### src/rtl/ldst_write_buffer.sv
// Posted-write buffer between the core load/store port and the downstream router.
// Optional store-to-load forwarding is enabled by defining WBUF_FORWARD_EN.
module ldst_write_buffer #(
    parameter int DEPTH  = 4,
    parameter int ADDR_W = 30,
    parameter int DATA_W = 32
) (
    input  logic              clk,
    input  logic              rst,
    input  logic              core_start,
    input  logic              core_write,
    input  logic [ADDR_W-1:0] core_addr,
    input  logic [DATA_W-1:0] core_data_wr,
    output logic              core_ready,
    output logic [DATA_W-1:0] core_data_rd,
    output logic              mem_start,
    output logic              mem_write,
    output logic [ADDR_W-1:0] mem_addr,
    output logic [DATA_W-1:0] mem_data_wr,
    input  logic              mem_ready,
    input  logic [DATA_W-1:0] mem_data_rd,
    output logic              wb_empty
);
    localparam int PTR_W = $clog2(DEPTH);
    localparam int CNT_W = PTR_W + 1;
    localparam logic [CNT_W-1:0] FULL_COUNT = CNT_W'(DEPTH);

    typedef enum logic [1:0] {IDLE, WR_WAIT, RD_WAIT} state_t;
    state_t state_reg, state_next;

    logic [ADDR_W-1:0] addr_mem [DEPTH];
    logic [DATA_W-1:0] data_mem [DEPTH];

    logic [PTR_W-1:0]  rd_ptr_reg, wr_ptr_reg;
    logic [CNT_W-1:0]  count_reg;
    logic              pend_valid_reg, pend_write_reg;
    logic [ADDR_W-1:0] pend_addr_reg;
    logic [DATA_W-1:0] pend_data_reg;
    logic              core_ready_reg;
    logic [DATA_W-1:0] core_data_rd_reg;

    logic              full, empty, accept, direct_push, pend_push, push, pop, rd_done;
    logic [ADDR_W-1:0] push_addr, head_addr;
    logic [DATA_W-1:0] push_data, head_data;
    logic              fwd_load;
    logic [DATA_W-1:0] fwd_data;

    assign full        = (count_reg == FULL_COUNT);
    assign empty       = (count_reg == '0);
    assign accept      = core_start && !pend_valid_reg;
    assign direct_push = accept && core_write && !full;
    // A store parked while full enters as soon as the registered count shows a free slot.
    assign pend_push   = pend_valid_reg && pend_write_reg && !full;
    assign push        = direct_push || pend_push;
    assign push_addr   = pend_push ? pend_addr_reg : core_addr;
    assign push_data   = pend_push ? pend_data_reg : core_data_wr;
    assign pop         = (state_reg == WR_WAIT) && mem_ready;
    assign rd_done     = (state_reg == RD_WAIT) && mem_ready;
    assign head_addr   = addr_mem[rd_ptr_reg];
    assign head_data   = data_mem[rd_ptr_reg];

`ifdef WBUF_FORWARD_EN
    logic [DEPTH-1:0] fwd_match;
    logic             fwd_hit;

    for (genvar gi = 0; gi < DEPTH; gi++) begin : g_fwd
        logic [PTR_W-1:0] slot;
        assign slot          = rd_ptr_reg + PTR_W'(gi);
        assign fwd_match[gi] = (CNT_W'(gi) < count_reg) && (addr_mem[slot] == core_addr);
    end

    // Offsets grow from oldest to youngest, so the last match wins.
    always_comb begin
        fwd_hit  = 1'b0;
        fwd_data = '0;
        for (int i = 0; i < DEPTH; i++) begin
            if (fwd_match[i]) begin
                fwd_hit  = 1'b1;
                fwd_data = data_mem[rd_ptr_reg + PTR_W'(i)];
            end
        end
    end

    assign fwd_load = accept && !core_write && fwd_hit;
`else
    assign fwd_load = 1'b0;
    assign fwd_data = '0;
`endif

    always_ff @(posedge clk) begin
        if (push) begin
            addr_mem[wr_ptr_reg] <= push_addr;
            data_mem[wr_ptr_reg] <= push_data;
        end
    end

    always_ff @(posedge clk or posedge rst) begin
        if (rst) begin
            state_reg        <= IDLE;
            rd_ptr_reg       <= '0;
            wr_ptr_reg       <= '0;
            count_reg        <= '0;
            pend_valid_reg   <= 1'b0;
            pend_write_reg   <= 1'b0;
            pend_addr_reg    <= '0;
            pend_data_reg    <= '0;
            core_ready_reg   <= 1'b0;
            core_data_rd_reg <= '0;
        end else begin
            state_reg <= state_next;
            if (push) begin
                wr_ptr_reg <= wr_ptr_reg + 1'b1;
            end
            if (pop) begin
                rd_ptr_reg <= rd_ptr_reg + 1'b1;
            end
            case ({push, pop})
                2'b10:   count_reg <= count_reg + 1'b1;
                2'b01:   count_reg <= count_reg - 1'b1;
                default: count_reg <= count_reg;
            endcase
            if (accept && !direct_push && !fwd_load) begin
                pend_valid_reg <= 1'b1;
                pend_write_reg <= core_write;
                pend_addr_reg  <= core_addr;
                pend_data_reg  <= core_data_wr;
            end else if (pend_push || rd_done) begin
                pend_valid_reg <= 1'b0;
            end
            core_ready_reg <= push || rd_done || fwd_load;
            if (rd_done) begin
                core_data_rd_reg <= mem_data_rd;
            end else if (fwd_load) begin
                core_data_rd_reg <= fwd_data;
            end
        end
    end

    // Downstream fields come only from the head entry or the parked load, both frozen while waiting.
    always_comb begin
        state_next  = state_reg;
        mem_start   = 1'b0;
        mem_write   = 1'b0;
        mem_addr    = '0;
        mem_data_wr = '0;
        case (state_reg)
            IDLE: begin
                if (!empty) begin
                    mem_start   = 1'b1;
                    mem_write   = 1'b1;
                    mem_addr    = head_addr;
                    mem_data_wr = head_data;
                    state_next  = WR_WAIT;
                end else if (pend_valid_reg && !pend_write_reg) begin
                    mem_start  = 1'b1;
                    mem_addr   = pend_addr_reg;
                    state_next = RD_WAIT;
                end
            end
            WR_WAIT: begin
                mem_write   = 1'b1;
                mem_addr    = head_addr;
                mem_data_wr = head_data;
                if (mem_ready) begin
                    state_next = IDLE;
                end
            end
            RD_WAIT: begin
                mem_addr = pend_addr_reg;
                if (mem_ready) begin
                    state_next = IDLE;
                end
            end
            default: state_next = IDLE;
        endcase
    end

    assign core_ready   = core_ready_reg;
    assign core_data_rd = core_data_rd_reg;
    assign wb_empty     = empty && (state_reg == IDLE) && !(pend_valid_reg && pend_write_reg);

    core_start_when_pending: assert property (@(posedge clk) disable iff (rst)
        !(core_start && pend_valid_reg));

endmodule

### config.mk
export PLATFORM = asap7
export DESIGN_NAME = ldst_write_buffer
export DESIGN_NICKNAME = d
export VERILOG_FILES = /design/src/rtl/ldst_write_buffer.sv
export SDC_FILE = /design/constraint.sdc
export NUM_CORES = 1
export LEC_CHECK = 0
export ABC_CLOCK_PERIOD_IN_PS = 660
export BUFFER_PORTS_ARGS = -buffer_cell BUFx2_ASAP7_75t_R
export CORE_MARGIN = 1.2
export CORE_UTILIZATION = 43
export CORNER = WC
export CTS_CLUSTER_DIAMETER = 5
export DETAILED_ROUTE_END_ITERATION = 10
export HOLD_SLACK_MARGIN = 5.0
export PLACE_DENSITY_LB_ADDON = 0.3
export REMOVE_ABC_BUFFERS = 1
export SETUP_SLACK_MARGIN = 5.0
export SLEW_MARGIN = 25
export SYNTH_ARGS = -nofsm -noshare
export SYNTH_HDL_FRONTEND = slang
export SYNTH_SLANG_ARGS = --single-unit
### constraint.sdc
# times in ps, capacitances in fF
create_clock -name clk -period 660 [get_ports clk]
set_clock_uncertainty 15 [all_clocks]
set_input_delay 66 -clock clk [delete_from_list [all_inputs] [get_ports clk]]
set_output_delay 66 -clock clk [all_outputs]
set_load 5 [all_outputs]
Word level (Yosys, flattened, before mapping). Memories as Yosys holds them, arrays and structs flattened. Index checks and enable logic that the tools add are counted. Widths: inputs -> output; s select.

Add/subtract/negate cells: 4. Multipliers: 0. Divide/modulo/power cells: 0. Magnitude comparators: 0. Equality and inequality tests: 7. Shift-type cells: 0. Muxes and demuxes: 22. Bitwise gates (word level): 0. Reduce and logical (&&, ||, !) cells: 25.

Operators with widths (count): $mux 32 (3); $mux 30 (3); $pmux 30 s3 (1); $pmux 32 s2 (1); $logic_and 1x1->1 (11); $mux 1 (8); $mux 2 (3); $pmux 3 s2 (1); $logic_not 1->1 (5); $add 2x1->2 const B (2); $eq 2x1->1 const B (2); $eq 2x2->1 const B (2); $pmux 2 s2 (1); $reduce_bool 2->1 (2); $add 3x1->3 const B (1); $eq 3x3->1 const B (1); $logic_not 3->1 (1); $logic_or 1x1->1 (3); $ne 3x3->1 const B (1); $sub 3x1->3 const B (1); $logic_not 2->1 (1); $ne 2x1->1 const B (1); $pmux 1 s2 (1); $reduce_and 2->1 (1); $reduce_or 2->1 (1).

Register bits: 106. Latch bits: 0. Memory bits (writable): 248. ROM bits: 0. Output and inout port bits: 98. Memories: 2.

Memories: data_mem (words 4, width 32, read ports 1, clocked after Yosys merged registers in 0, wr ports 1, line 32) `logic [DATA_W-1:0] data_mem [DEPTH];`; addr_mem (words 4, width 30, read ports 1, clocked after Yosys merged registers in 0, wr ports 1, line 31) `logic [ADDR_W-1:0] addr_mem [DEPTH];`.

Longest topological paths before layout. Gate-level depths: netlist (run 1).

Depth after elaboration: 7. Gate-level depth with buffers: 7.

Worst setup path before layout (run 1). OpenSTA, ideal clock, no wires.

Path type: register -> output. From: register count_reg[0]. To: output port mem_data_wr[23]. Arrival time: 383.4 ps. Path slack: 195.6 ps. Stages on the path, launching flop included: 6. Buffers on the path: 2. Path through: DFFASRHQNx1 AND3x1 AOI21x1 BUFx3 BUFx3 OA21x2.

Cells in the longest elaborated chain, start to end: 3.

Ends and longest elaborated chain: start: declaration (line 35) `logic [CNT_W-1:0] count_reg;`; start signal: assignment (line 118) `2'b10: count_reg <= count_reg + 1'b1;`; start signal: assignment (line 119) `2'b01: count_reg <= count_reg - 1'b1;`; start signal: assignment (line 120) `default: count_reg <= count_reg;`; $logic_not 3->1 (line 49) `assign empty = (count_reg == '0);`; $mux 32 (line 148) `if (!empty) begin`; $pmux 32 s2 (line 146) `case (state_reg)`; end: declaration (line 19) `output logic [DATA_W-1:0] mem_data_wr,`.

No other way between the ends.

Worst setup path in the final report (run 1).
From: register rd_ptr_reg[0]. To: output port mem_addr[28].

Cells in the longest elaborated chain, start to end: 3.

Ends and longest elaborated chain: start: declaration (line 34) `logic [PTR_W-1:0] rd_ptr_reg, wr_ptr_reg;`; start signal: assignment (line 115) `rd_ptr_reg <= rd_ptr_reg + 1'b1;`; $mem_v2 4x30 (*); $mux 30 (line 148); $pmux 30 s3 (*) (line 146); end: declaration (line 18) `output logic [ADDR_W-1:0] mem_addr,`.

Every way passes the cells marked *; elsewhere a longest branch is shown, timed or not.

==> results of run 1 <==
[layer usage]
metal  vias to the layer above  share of wire
M1                        7198              -
M2                        9905           0.39
M3                         828           0.49
M4                         215          0.080
M5                           0          0.035
M6                           0              0
M7                           -              0
[worst max-delay path: cells and delay by family (launching register included)]
family          cells  cell delay, ps
compound gates      3             141
buf+inv             3             139
flops               1              98
[power breakdown]
part	leakage, nW	switching (W)	total [W]	internal [W]
sequential	1030	0.000182	0.00115	0.000967
clock	560	0.000293	0.000901	0.000607
combinational	2070	0.000874	0.00180	0.000921
total	3670	0.00135	0.00385	0.00250
[through the flow]
stage	setup TNS, ps	util	worst slack [ps]
after floorplan	-175818	-	-1075
after global placement	0	0.459	121
after detailed placement	0	0.459	115
after CTS	0	0.545	6.34
after global routing	0	0.550	4.53
final	0	0.550	26.5
[logic make-up (layout without fill, tap and decap cells)]
group           count (synthesis)  after routing
xor+xnor                        7              7
simple gates                  551            551
other cells                     1            106
buf+inv                       338            861
compound gates                635            635
flops                         354            354
[how the worst max path moves through the flow]
stage                           to  slack, ps  depth (start not counted)
floorplan              mem_addr[0]      -1075                          3
detailed placement  data_mem[1][3]        115                          6
global placement    data_mem[1][6]        121                          6
CTS                    mem_addr[9]          6                          7
finish                mem_addr[28]         26                          6
global route        mem_data_wr[0]          5                          5
[layout by cell type (no fill, tap or decap), drive strengths merged]
cell type  count
XNOR2          5
AND3           9
AND2          30
OA211        124
TIEHI        106
OA21         164
INV          217
AND4           1
DFFASRHQN    106
NOR2         282
OA22           1
OAI22          1
OAI21          3
DFFHQN       248
CKINVDC       15
AO21         341
NAND2        191
AOI21          1
OR3            3
XOR2           2
BUF          629
OR2           33
OR4            2
[cell type report]
class,instances,area [um2]
inverters,199,8.82
repair buffers,555,43.4
fillers,2807,261
flip-flops and latches,354,112
repair inverters,1,0.0875
well taps,178,5.19
multi-input cells,1193,115
tie cells,106,4.64
clock buffers,74,22.6
clock inverters,32,6.90
[timing repair]
action,in CTS,in global routing
hold buffers,274,8
gates cloned,0,2
resized for setup,9,17
hold endpoints to repair,381,14
endpoints found under the setup margin,30,30
setup buffers,3,4
==> metrics.txt, run 1 <==
run status=finished clean; Critical Path, Cell by Cell=BUFx3 -> BUFx10 -> OA211x2 -> OA21x2 -> AO21x1 -> BUFx2; final hold vios=0; M4 usage in global routing=0.0212; Worst VDD drop=3640 uV; number of library cell types mapped by synthesis=29; Hold Path Stages=4; Tightest Hold Check Type=in -> reg; largest cells by area after synthesis=DFFHQNx1_ASAP7_75t_R (29%), DFFASRHQNx1_ASAP7_75t_R (16%), NOR2x1_ASAP7_75t_R (9.8%); Endpoint, Worst Hold=data_mem[3][10]; Adder-Cell Fraction of Synth Area=0; share of synthesized area occupied by flip-flops and latches=0.446; number of cell instances on the worst register-to-register path=7; number of clock buffers inserted by TritonCTS=56; number of nets at the end of the flow=2565; Routed wire per std cell=2.03 um; clock tree from TritonCTS=done; most frequent cell after synthesis=NOR2x1_ASAP7_75t_R; M2 routed wirelength after detailed routing=2.14 mm; final HPWL from detailed placement=3.32 mm; Critical Path Source Type=flip-flop; power per cell area=12100 nW/um2; share of flip-flops with an asynchronous set or reset=0.299; total global routing overflow=0; critical path's largest stage delay=98 ps; leakage power summed over all cells=3670 nW; post-synthesis average cell area=0.134 um2; number of setup violations in the final report=0; Largest regs=data_mem: 128 flops, addr_mem: 120 flops; total of flip-flops plus latches after synthesis=354; core region area=580 um2; I/O pins=197; overall via count from detail_route=18100; Detail Route M3 WL=2.69 mm; Worst Hold Margin=11.8 ps; Commonest cells post-synth=NOR2x1_ASAP7_75t_R (281), DFFHQNx1_ASAP7_75t_R (248), AO21x2_ASAP7_75t_R (229), INVx1_ASAP7_75t_R (199), NAND2x1_ASAP7_75t_R (190); wire length of the first global-routing pass=8.49 mm; share of the synthesized area in the top cell type=0.287; final critical-path share of the clock period=0.960; slowest cell on the critical path=DFFASRHQNx1_ASAP7_75t_R; combinational family with the most area after synthesis=compound AO/OA/AOI/OAI gates; row cnt=89; actual transition at the worst max-transition pin=219 ps; placed cell areas=266 um2; peak fanout along the critical path=43; area share of xor/xnor cells in the synthesized design=0.00445; drt first pass iters=4; via count of the first global-routing pass=17200; category of the most critical setup path=reg -> out; total chip power=0.00385 W; CTS H-Tree Depth=2; number of nets with antenna violations after routing=0; sort of element at the end of the critical path=output port; die area=708 um2; starting DRC count in detailed routing=361; worst reg2reg startpoint=pend_valid_reg; P&R area growth vs syn=26.5%; clock-pin transition on the worst setup and hold timing paths=17 ps; required time of the worst setup path=579 ps; endpoint of the worst-slack reg-to-reg timing path=data_mem[1][17]; number of clock sinks=354; global routing's busiest layer=M2; Total GRT Usage=0.0910; start point of the worst hold path=core_data_wr[10]; clock root buffer=BUFx8_ASAP7_75t_R; post-synthesis compound-gate area fraction=0.258; tightest slew margin relative to the limit=0.316; die height=26.6 um; Vias/cell=6.74; detailed-route DRC error count=0; width of the die=26.6 um; unrepaired setup endpoints after global routing=false; GP Congestion=0.550; Starting Density=0.435; mapped cell area=252 um2; area share of and/or/nand/nor cells after synthesis=0.192; minimum period implied by the final worst setup slack=634 ps; M2 Use GR=0.205; number of buffers inserted by port buffering=196; largest net degree at the start of global routing=64; FMAX=1.58 GHz; number of diodes added for antenna fixing=0; Critical path origin=rd_ptr_reg[0]; total detailed-routing wirelength=5.46 mm; number of synthesis warnings=1; share of post-route cells with drive strength above 1=0.500; final-report max-slew violation count=0; non-filler instance count after layout=2692; Final Cell Area=319 um2; M3 usage=0.192; primary flip-flop cell chosen by synthesis mapping=DFFHQNx1_ASAP7_75t_R; r2r setup slk=91 ps; Placed Cells incl. Taps=2289; cell count after synthesis=1886; flip-flop count of the largest register after layout=128; wire length on M4=435 um; clock latency of the later-clocked register in the worst-skew pair=150 ps; register containing the most flip-flops in the final layout=data_mem; Data arrival, critical path=553 ps; MaxCap Viol Count=0; maximum buffer depth of the clock tree=3; library cell with the largest summed area after synthesis=DFFHQNx1_ASAP7_75t_R
Power figures use the tool's default switching activity.
==> run 2, diff against run 1 <==
--- a/config.mk
+++ b/config.mk
@@ -5,7 +5,7 @@
 export SDC_FILE = /design/constraint.sdc
 export NUM_CORES = 1
 export LEC_CHECK = 0
-export ABC_CLOCK_PERIOD_IN_PS = 660
+export ABC_CLOCK_PERIOD_IN_PS = 670
 export BUFFER_PORTS_ARGS = -buffer_cell BUFx2_ASAP7_75t_R
 export CORE_MARGIN = 1.2
 export CORE_UTILIZATION = 43
==> constraint.sdc (replaced) <==
# times in ps, capacitances in fF
create_clock -name clk -period 670 [get_ports clk]
set_clock_uncertainty 15 [all_clocks]
set_input_delay 67 -clock clk [delete_from_list [all_inputs] [get_ports clk]]
set_output_delay 67 -clock clk [all_outputs]
set_load 5 [all_outputs]
==> run 2 against run 1 <==
Sequential share of layout area grew 0.91 points. Combinational power shrank 3%. Register-to-register slack lost 4 ps. Core utilization shrank 1.4 points. Highest routed layer unchanged. Sequential power is essentially flat. Worst setup slack gained 6.5 ps. Power shrank 4.1%. Clock-buffer cell count shrank 2. Die area is the same.
==> metrics.txt, run 2 (same netlist as run 1, synthesis figures left out) <==
final hold vios=0 (unchanged); CTS H-Tree Depth=2 (unchanged); Tightest Hold Check Type=in -> reg (unchanged); FMAX=1.57 GHz; width of the die=26.6 um (unchanged); wire length of the first global-routing pass=8.36 mm (was 8.49 mm); register containing the most flip-flops in the final layout=data_mem (unchanged); number of setup violations in the final report=0 (unchanged); switching power share of the total=0.351 (about the same); final critical-path share of the clock period=0.951; power per cell area=11900 nW/um2 (was 12100 nW/um2); Largest regs=data_mem: 128 flops, addr_mem: 120 flops (unchanged); critical path's largest stage delay=90 ps (was 98 ps); final HPWL from detailed placement=3.27 mm (was 3.32 mm); flip-flop count of the largest register after layout=128 (unchanged); Clock Power Share=0.220 (was 0.234); detailed-route DRC error count=0 (unchanged); number of clock buffers inserted by TritonCTS=54 (was 56); Critical Path, Cell by Cell=AND3x1 -> AND3x1 -> OA21x2 -> BUFx6f -> AO21x1 -> BUFx2 (was BUFx3 -> BUFx10 -> OA211x2 -> OA21x2 -> AO21x1 -> BUFx2); row cnt=89 (unchanged); Critical Path Source Type=flip-flop (unchanged); Worst Hold Margin=13.3 ps (was 11.8 ps); power dissipated by switching net loads=0.00130 W (was 0.00135 W); combinational share of power=0.473 (was 0.467); number of nets with antenna violations after routing=0 (unchanged); I/O pins=197 (unchanged); overall via count from detail_route=17600 (was 18100); number of clock sinks=354 (unchanged); core region area=580 um2 (unchanged); most common cell after layout, fill and taps aside=BUFx2_ASAP7_75t_R (unchanged); actual transition at the worst max-transition pin=229 ps (was 219 ps); P_int=0.00239 W (was 0.00250 W); CP Buf/Inv Count=2 (was 3); required time of the worst setup path=588 ps (was 579 ps); clock tree from TritonCTS=done (unchanged); drt first pass iters=4 (unchanged); fill cell count=2853 (was 2807); r2r setup slk=87 ps (was 91 ps); minimum period implied by the final worst setup slack=637 ps; die height=26.6 um (unchanged); sort of element at the end of the critical path=output port (unchanged); FF/Latch Area=112 um2 (unchanged); clock-pin transition on the worst setup and hold timing paths=17 ps (about the same); via count of the first global-routing pass=16900 (was 17200); tightest slew margin relative to the limit=0.285 (was 0.316); final-report max-slew violation count=0 (unchanged); maximum buffer depth of the clock tree=3 (unchanged); number of nets at the end of the flow=2529 (was 2565); total area of multi-input combinational cells=115 um2 (about the same); number of buffers inserted by port buffering=196 (unchanged); number of diodes added for antenna fixing=0 (unchanged); Total GRT Usage=0.0894 (was 0.0910); Data arrival, critical path=555 ps (was 553 ps); slowest cell on the critical path=DFFASRHQNx1_ASAP7_75t_R (unchanged); P&R area growth vs syn=23.3% (was 26.5%); Worst VDD drop=3960 uV (was 3640 uV); share of post-route cells with drive strength above 1=0.492 (was 0.500); total chip power=0.00369 W (was 0.00385 W); clock root buffer=BUFx8_ASAP7_75t_R (unchanged); run status=finished clean (unchanged); unrepaired setup endpoints after global routing=false (unchanged); total global routing overflow=0 (unchanged); sequential power share=0.307 (was 0.299); starting DRC count in detailed routing=317 (was 361); Starting Density=0.435 (unchanged); die area=708 um2 (unchanged); Vias/cell=6.65 (was 6.74); MaxCap Viol Count=0 (unchanged); clock latency of the later-clocked register in the worst-skew pair=146 ps (was 150 ps); peak fanout along the critical path=24 (was 43); Routed wire per std cell=1.98 um (was 2.03 um); leakage power summed over all cells=3540 nW (was 3670 nW); largest net degree at the start of global routing=67 (was 64); cell mode on critical path=AND3x1_ASAP7_75t_R; GP Congestion=0.541 (was 0.550); commonest cells after routing, fill and taps aside=BUFx2_ASAP7_75t_R (485), NOR2x1_ASAP7_75t_R (281), DFFHQNx1_ASAP7_75t_R (248) (was BUFx2_ASAP7_75t_R (505), NOR2x1_ASAP7_75t_R (281), DFFHQNx1_ASAP7_75t_R (248)); total detailed-routing wirelength=5.25 mm (was 5.46 mm); category of the most critical setup path=reg -> out (unchanged); cell family with the largest share of critical-path delay=simple AND/OR/NAND/NOR gates (was compound AO/OA/AOI/OAI gates)
-- run 2: cell types whose count changed in the layout (fill, tap and decap cells not counted), moves of 2 or more --
cell	delta
BUFx16f_ASAP7_75t_R	-2
BUFx10_ASAP7_75t_R	-3
BUFx24_ASAP7_75t_R	-4
BUFx2_ASAP7_75t_R	-20
BUFx5_ASAP7_75t_R	-2
BUFx4f_ASAP7_75t_R	-2
BUFx6f_ASAP7_75t_R	+2
CKINVDCx5p33_ASAP7_75t_R	-6
INVx5_ASAP7_75t_R	+5
CKINVDCx6p67_ASAP7_75t_R	-5
BUFx4_ASAP7_75t_R	-2
-- run 2: power groups by stage --
stage	clock (W)	combinational [W]	sequential, W
global placement	0	0.00166	0.00115
CTS	0.000818	0.00175	0.00113
floorplan	0	0.00141	0.00117
finish	0.000811	0.00175	0.00113
detailed placement	0	0.00167	0.00115
global route	0.000840	0.00183	0.00115
-- run 2: per-stage QoR --
stage	instance area (um2)	instances	utilization	TNS [ps]	worst slack (ps)
3_3_place_gp	265	2278	0.457	0	120
4_1_cts	310	2649	0.535	0	10.3
5_1_grt	311	2653	0.536	0	7.46
2_1_floorplan	240	1852	-	-172120	-1066
3_5_place_dp	266	2280	0.458	0	123
6_report	311	2653	0.536	0	33.0
-- run 2: final timing paths --
path,from,endpoint,cells past startpoint
min in group asynchronous,rst,pend_addr_reg[16],5
hold reg to reg,core_data_rd[21],core_data_rd[21],2
setup / recovery,count_reg[1],mem_addr[8],6
setup reg to reg,count_reg[0],pend_addr_reg[23],7
hold / removal,core_data_wr[4],data_mem[3][4],4
max in group asynchronous,rst,core_data_rd[25],6
-- run 2: timing repair --
| action | 4_1_cts | 5_1_grt |
|---|---|---|
| hold endpoints to repair | 394 | 6 |
| resized for setup | 5 | 2 |
| gates cloned | 0 | 0 |
| hold buffers | 263 | 3 |
| setup endpoints to repair | 50 | 24 |
| setup buffers | 5 | 0 |
-- run 2: cell type report --
type / instances / share of cell area
repair buffers: 522 / 0.129
tie cells: 106 / 0.0149
clock inverters: 29 / 0.0133
flip-flops and latches: 354 / 0.362
clock buffers: 72 / 0.0669
multi-input cells: 1193 / 0.369
inverters: 199 / 0.0283
well taps: 178 / 0.0167
-- run 2: metal layers --
metal	GRT usage	wire, um	up-vias
M7	0	0	-
M4	0.0215	371	205
M2	0.205	2130	9591
M5	0.0229	180	0
M1	-	-	7123
M6	0	0	0
M3	0.185	2560	730
-- run 2: worst reg2reg max path, stage delays in order (launching register included) --
cell and delay [ps]:
DFFASRHQNx1_ASAP7_75t_R 93, BUFx2_ASAP7_75t_R 51, NAND2x2_ASAP7_75t_R 36, OR2x2_ASAP7_75t_R 40, AO21x2_ASAP7_75t_R 101, BUFx5_ASAP7_75t_R 108
OA21x2_ASAP7_75t_R 67, BUFx2_ASAP7_75t_R 26
==> run 3, diff against run 2 <==
--- a/config.mk
+++ b/config.mk
@@ -14,7 +14,6 @@
 export DETAILED_ROUTE_END_ITERATION = 10
 export HOLD_SLACK_MARGIN = 5.0
 export PLACE_DENSITY_LB_ADDON = 0.3
-export REMOVE_ABC_BUFFERS = 1
 export SETUP_SLACK_MARGIN = 5.0
 export SLEW_MARGIN = 25
 export SYNTH_ARGS = -nofsm -noshare
==> run 3 against run 2 <==
Register-to-register slack improved by 22 ps. Sequential power hardly changed. Global-route usage rose by 0.21 points. Die area did not move. Clock power shrank 4.9%. Critical path type unchanged. Critical endpoint is now mem_data_wr[5]. Largest cell class unchanged. Highest routed layer unchanged.
==> metrics.txt, run 3 (same netlist as run 1, synthesis figures left out) <==
I/O pins=197 (unchanged); power per cell area=11800 nW/um2 (was 11900 nW/um2); Placed Cells incl. Taps=2258 (was 2280); run status=finished clean (unchanged); number of setup violations in the final report=0 (unchanged); Worst VDD drop=3040 uV (was 3960 uV); Hold Path Stages=4 (unchanged); die area=708 um2 (unchanged); Data arrival, critical path=570 ps (was 555 ps); Critical Path, Cell by Cell=BUFx6f -> BUFx10 -> NAND2x1 -> OA211x2 -> OA21x2 -> BUFx2 (was AND3x1 -> AND3x1 -> OA21x2 -> BUFx6f -> AO21x1 -> BUFx2); category of the most critical setup path=reg -> out (unchanged); total detailed-routing wirelength=5.40 mm (was 5.25 mm); starting DRC count in detailed routing=292 (was 317); Final Cell Area=309 um2 (was 311 um2); die height=26.6 um (unchanged); final critical-path share of the clock period=0.973 (was 0.951); drt first pass iters=4 (unchanged); final HPWL from detailed placement=3.22 mm (was 3.27 mm); Vias/cell=6.78 (was 6.65); start point of the worst hold path=core_data_wr[9] (was core_data_wr[4]); clock latency of the later-clocked register in the worst-skew pair=144 ps (was 146 ps); unrepaired setup endpoints after global routing=true (was false); most common cell after layout, fill and taps aside=BUFx2_ASAP7_75t_R (unchanged); CTS H-Tree Depth=2 (unchanged); Largest regs=data_mem: 128 flops, addr_mem: 120 flops (unchanged); M2 routed wirelength after detailed routing=2.10 mm (was 2.13 mm); clock tree from TritonCTS=done (unchanged); clock-pin transition on the worst setup and hold timing paths=18 ps (was 17 ps); Critical Path Source Type=flip-flop (unchanged); critical path's largest stage delay=107 ps (was 90 ps); worst reg2reg startpoint=count_reg[0] (unchanged); sort of element at the end of the critical path=output port (unchanged); number of cell instances on the worst register-to-register path=7 (unchanged); highest signal layer in the routed design=M5 (unchanged); wire length on M4=492 um (was 371 um); width of the die=26.6 um (unchanged); Starting Density=0.435 (unchanged); maximum buffer depth of the clock tree=3 (unchanged); FMAX=1.53 GHz (was 1.57 GHz); total global routing overflow=0 (unchanged); share of post-route cells with drive strength above 1=0.488 (was 0.492); register containing the most flip-flops in the final layout=data_mem (unchanged); final-report max-slew violation count=0 (unchanged); number of clock buffers inserted by TritonCTS=51 (was 54); number of nets at the end of the flow=2510 (was 2529); wire length of the first global-routing pass=8.50 mm (was 8.36 mm); Tightest Hold Check Type=in -> reg (unchanged); number of buffers inserted by port buffering=196 (unchanged); row cnt=89 (unchanged); total area of multi-input combinational cells=115 um2 (about the same); Total GRT Usage=0.0915 (was 0.0894); actual transition at the worst max-transition pin=222 ps (was 229 ps); core region area=580 um2 (unchanged); fill cell count=2837 (was 2853); required time of the worst setup path=588 ps (about the same); slowest cell on the critical path=DFFASRHQNx1_ASAP7_75t_R (unchanged); peak fanout along the critical path=68 (was 24); P&R area growth vs syn=22.8% (was 23.3%); final hold vios=0 (unchanged); GP Congestion=0.560 (was 0.541); minimum period implied by the final worst setup slack=652 ps (was 637 ps); number of diodes added for antenna fixing=0 (unchanged); placed cell areas=264 um2 (was 266 um2); detailed-route DRC error count=0 (unchanged); flip-flop count of the largest register after layout=128 (unchanged); tightest slew margin relative to the limit=0.306 (was 0.285); Detail Route M3 WL=2.65 mm (was 2.56 mm); number of nets with antenna violations after routing=0 (unchanged); r2r setup slk=109 ps (was 87 ps); largest net degree at the start of global routing=77 (was 67); number of clock sinks=354 (unchanged); Setup TNS=0 ps (unchanged); via count of the first global-routing pass=17100 (was 16900); FF/Latch Area=112 um2 (unchanged); commonest cells after routing, fill and taps aside=BUFx2_ASAP7_75t_R (476), NOR2x1_ASAP7_75t_R (281), DFFHQNx1_ASAP7_75t_R (248) (was BUFx2_ASAP7_75t_R (485), NOR2x1_ASAP7_75t_R (281), DFFHQNx1_ASAP7_75t_R (248)); clock root buffer=BUFx8_ASAP7_75t_R (unchanged); overall via count from detail_route=17900 (was 17600); Routed wire per std cell=2.05 um (was 1.98 um); MaxCap Viol Count=0 (unchanged); endpoint of the worst-slack reg-to-reg timing path=pend_addr_reg[7] (was pend_addr_reg[23]); leakage power summed over all cells=3500 nW (was 3540 nW); non-filler instance count after layout=2632 (was 2653); Endpoint, Worst Hold=data_mem[3][9] (was data_mem[3][4])
run 3: changes by cell type in the layout (fill, tap and decap cells not counted), moves of 4 or more:
cell / before / now
BUFx3_ASAP7_75t_R: 14 / 5
BUFx2_ASAP7_75t_R: 485 / 476
BUFx5_ASAP7_75t_R: 8 / 12
BUFx6f_ASAP7_75t_R: 16 / 11
INVx6_ASAP7_75t_R: 8 / 3
run 3: repair_timing:
| action | CTS | global route |
|---|---|---|
| setup buffers | 5 | 6 |
| hold endpoints to repair | 384 | 2 |
| setup endpoints to repair | 55 | 58 |
| hold buffers | 260 | 2 |
| pin swaps | 0 | 0 |
| gates cloned | 1 | 0 |
| gates resized for setup | 5 | 10 |
run 3: power breakdown:
part / total (W) / internal (W) / switching [W]
combinational: 0.00174 / 0.000900 / 0.000843
sequential: 0.00114 / 0.000953 / 0.000183
clock: 0.000771 / 0.000509 / 0.000261
run 3: cell type report:
class                           instances  share of cell area
Timing Repair Buffer                  505               0.127
Multi-Input combinational cell       1194               0.371
Sequential cell                       354               0.363
Tap cell                              178              0.0168
Tie cell                              106              0.0150
Clock inverter                         27              0.0149
Clock buffer                           69              0.0635
Inverter                              199              0.0284
run 3: layer usage:
layer | vias to the layer above | GRT usage
M1 | 7085 | -
M2 | 9722 | 0.205
M3 | 863 | 0.191
M4 | 181 | 0.0291
M5 | 0 | 0.0201
M6 | 0 | 0
M7 | - | 0
run 3: per-stage QoR:
stage	total power, W	hold WS (ps)	worst slack, ps	util
after floorplan	0.00258	66.8	89.4	-
after CTS	0.00365	5.86	3.40	0.530
after detailed placement	0.00281	87.2	123	0.454
after global routing	0.00379	5.10	-6.43	0.534
final	0.00365	11.9	17.8	0.534
after global placement	0.00280	87.3	132	0.454
run 3: worst max-delay path by stage:
| stage | start | to | slack [ps] | depth (start not counted) |
|---|---|---|---|---|
| finish | rd_ptr_reg[0] | mem_data_wr[5] | 18 | 6 |
| global route | rd_ptr_reg[0] | mem_data_wr[3] | -6 | 6 |
| CTS | rd_ptr_reg[0] | mem_addr[4] | 3 | 7 |
| detailed placement | count_reg[0] | mem_data_wr[2] | 123 | 6 |
| global placement | count_reg[2] | mem_data_wr[2] | 132 | 6 |
| floorplan | rst | core_data_rd[0] | 89 | 1 |
run 3: worst max-delay path: cells and delay by family (launching register included):
family / cells / cell delay [ps]
buffers and inverters: 3 / 154
flip-flops: 1 / 107
AO/OA/AOI/OAI: 2 / 100
AND/OR/NAND/NOR: 1 / 24
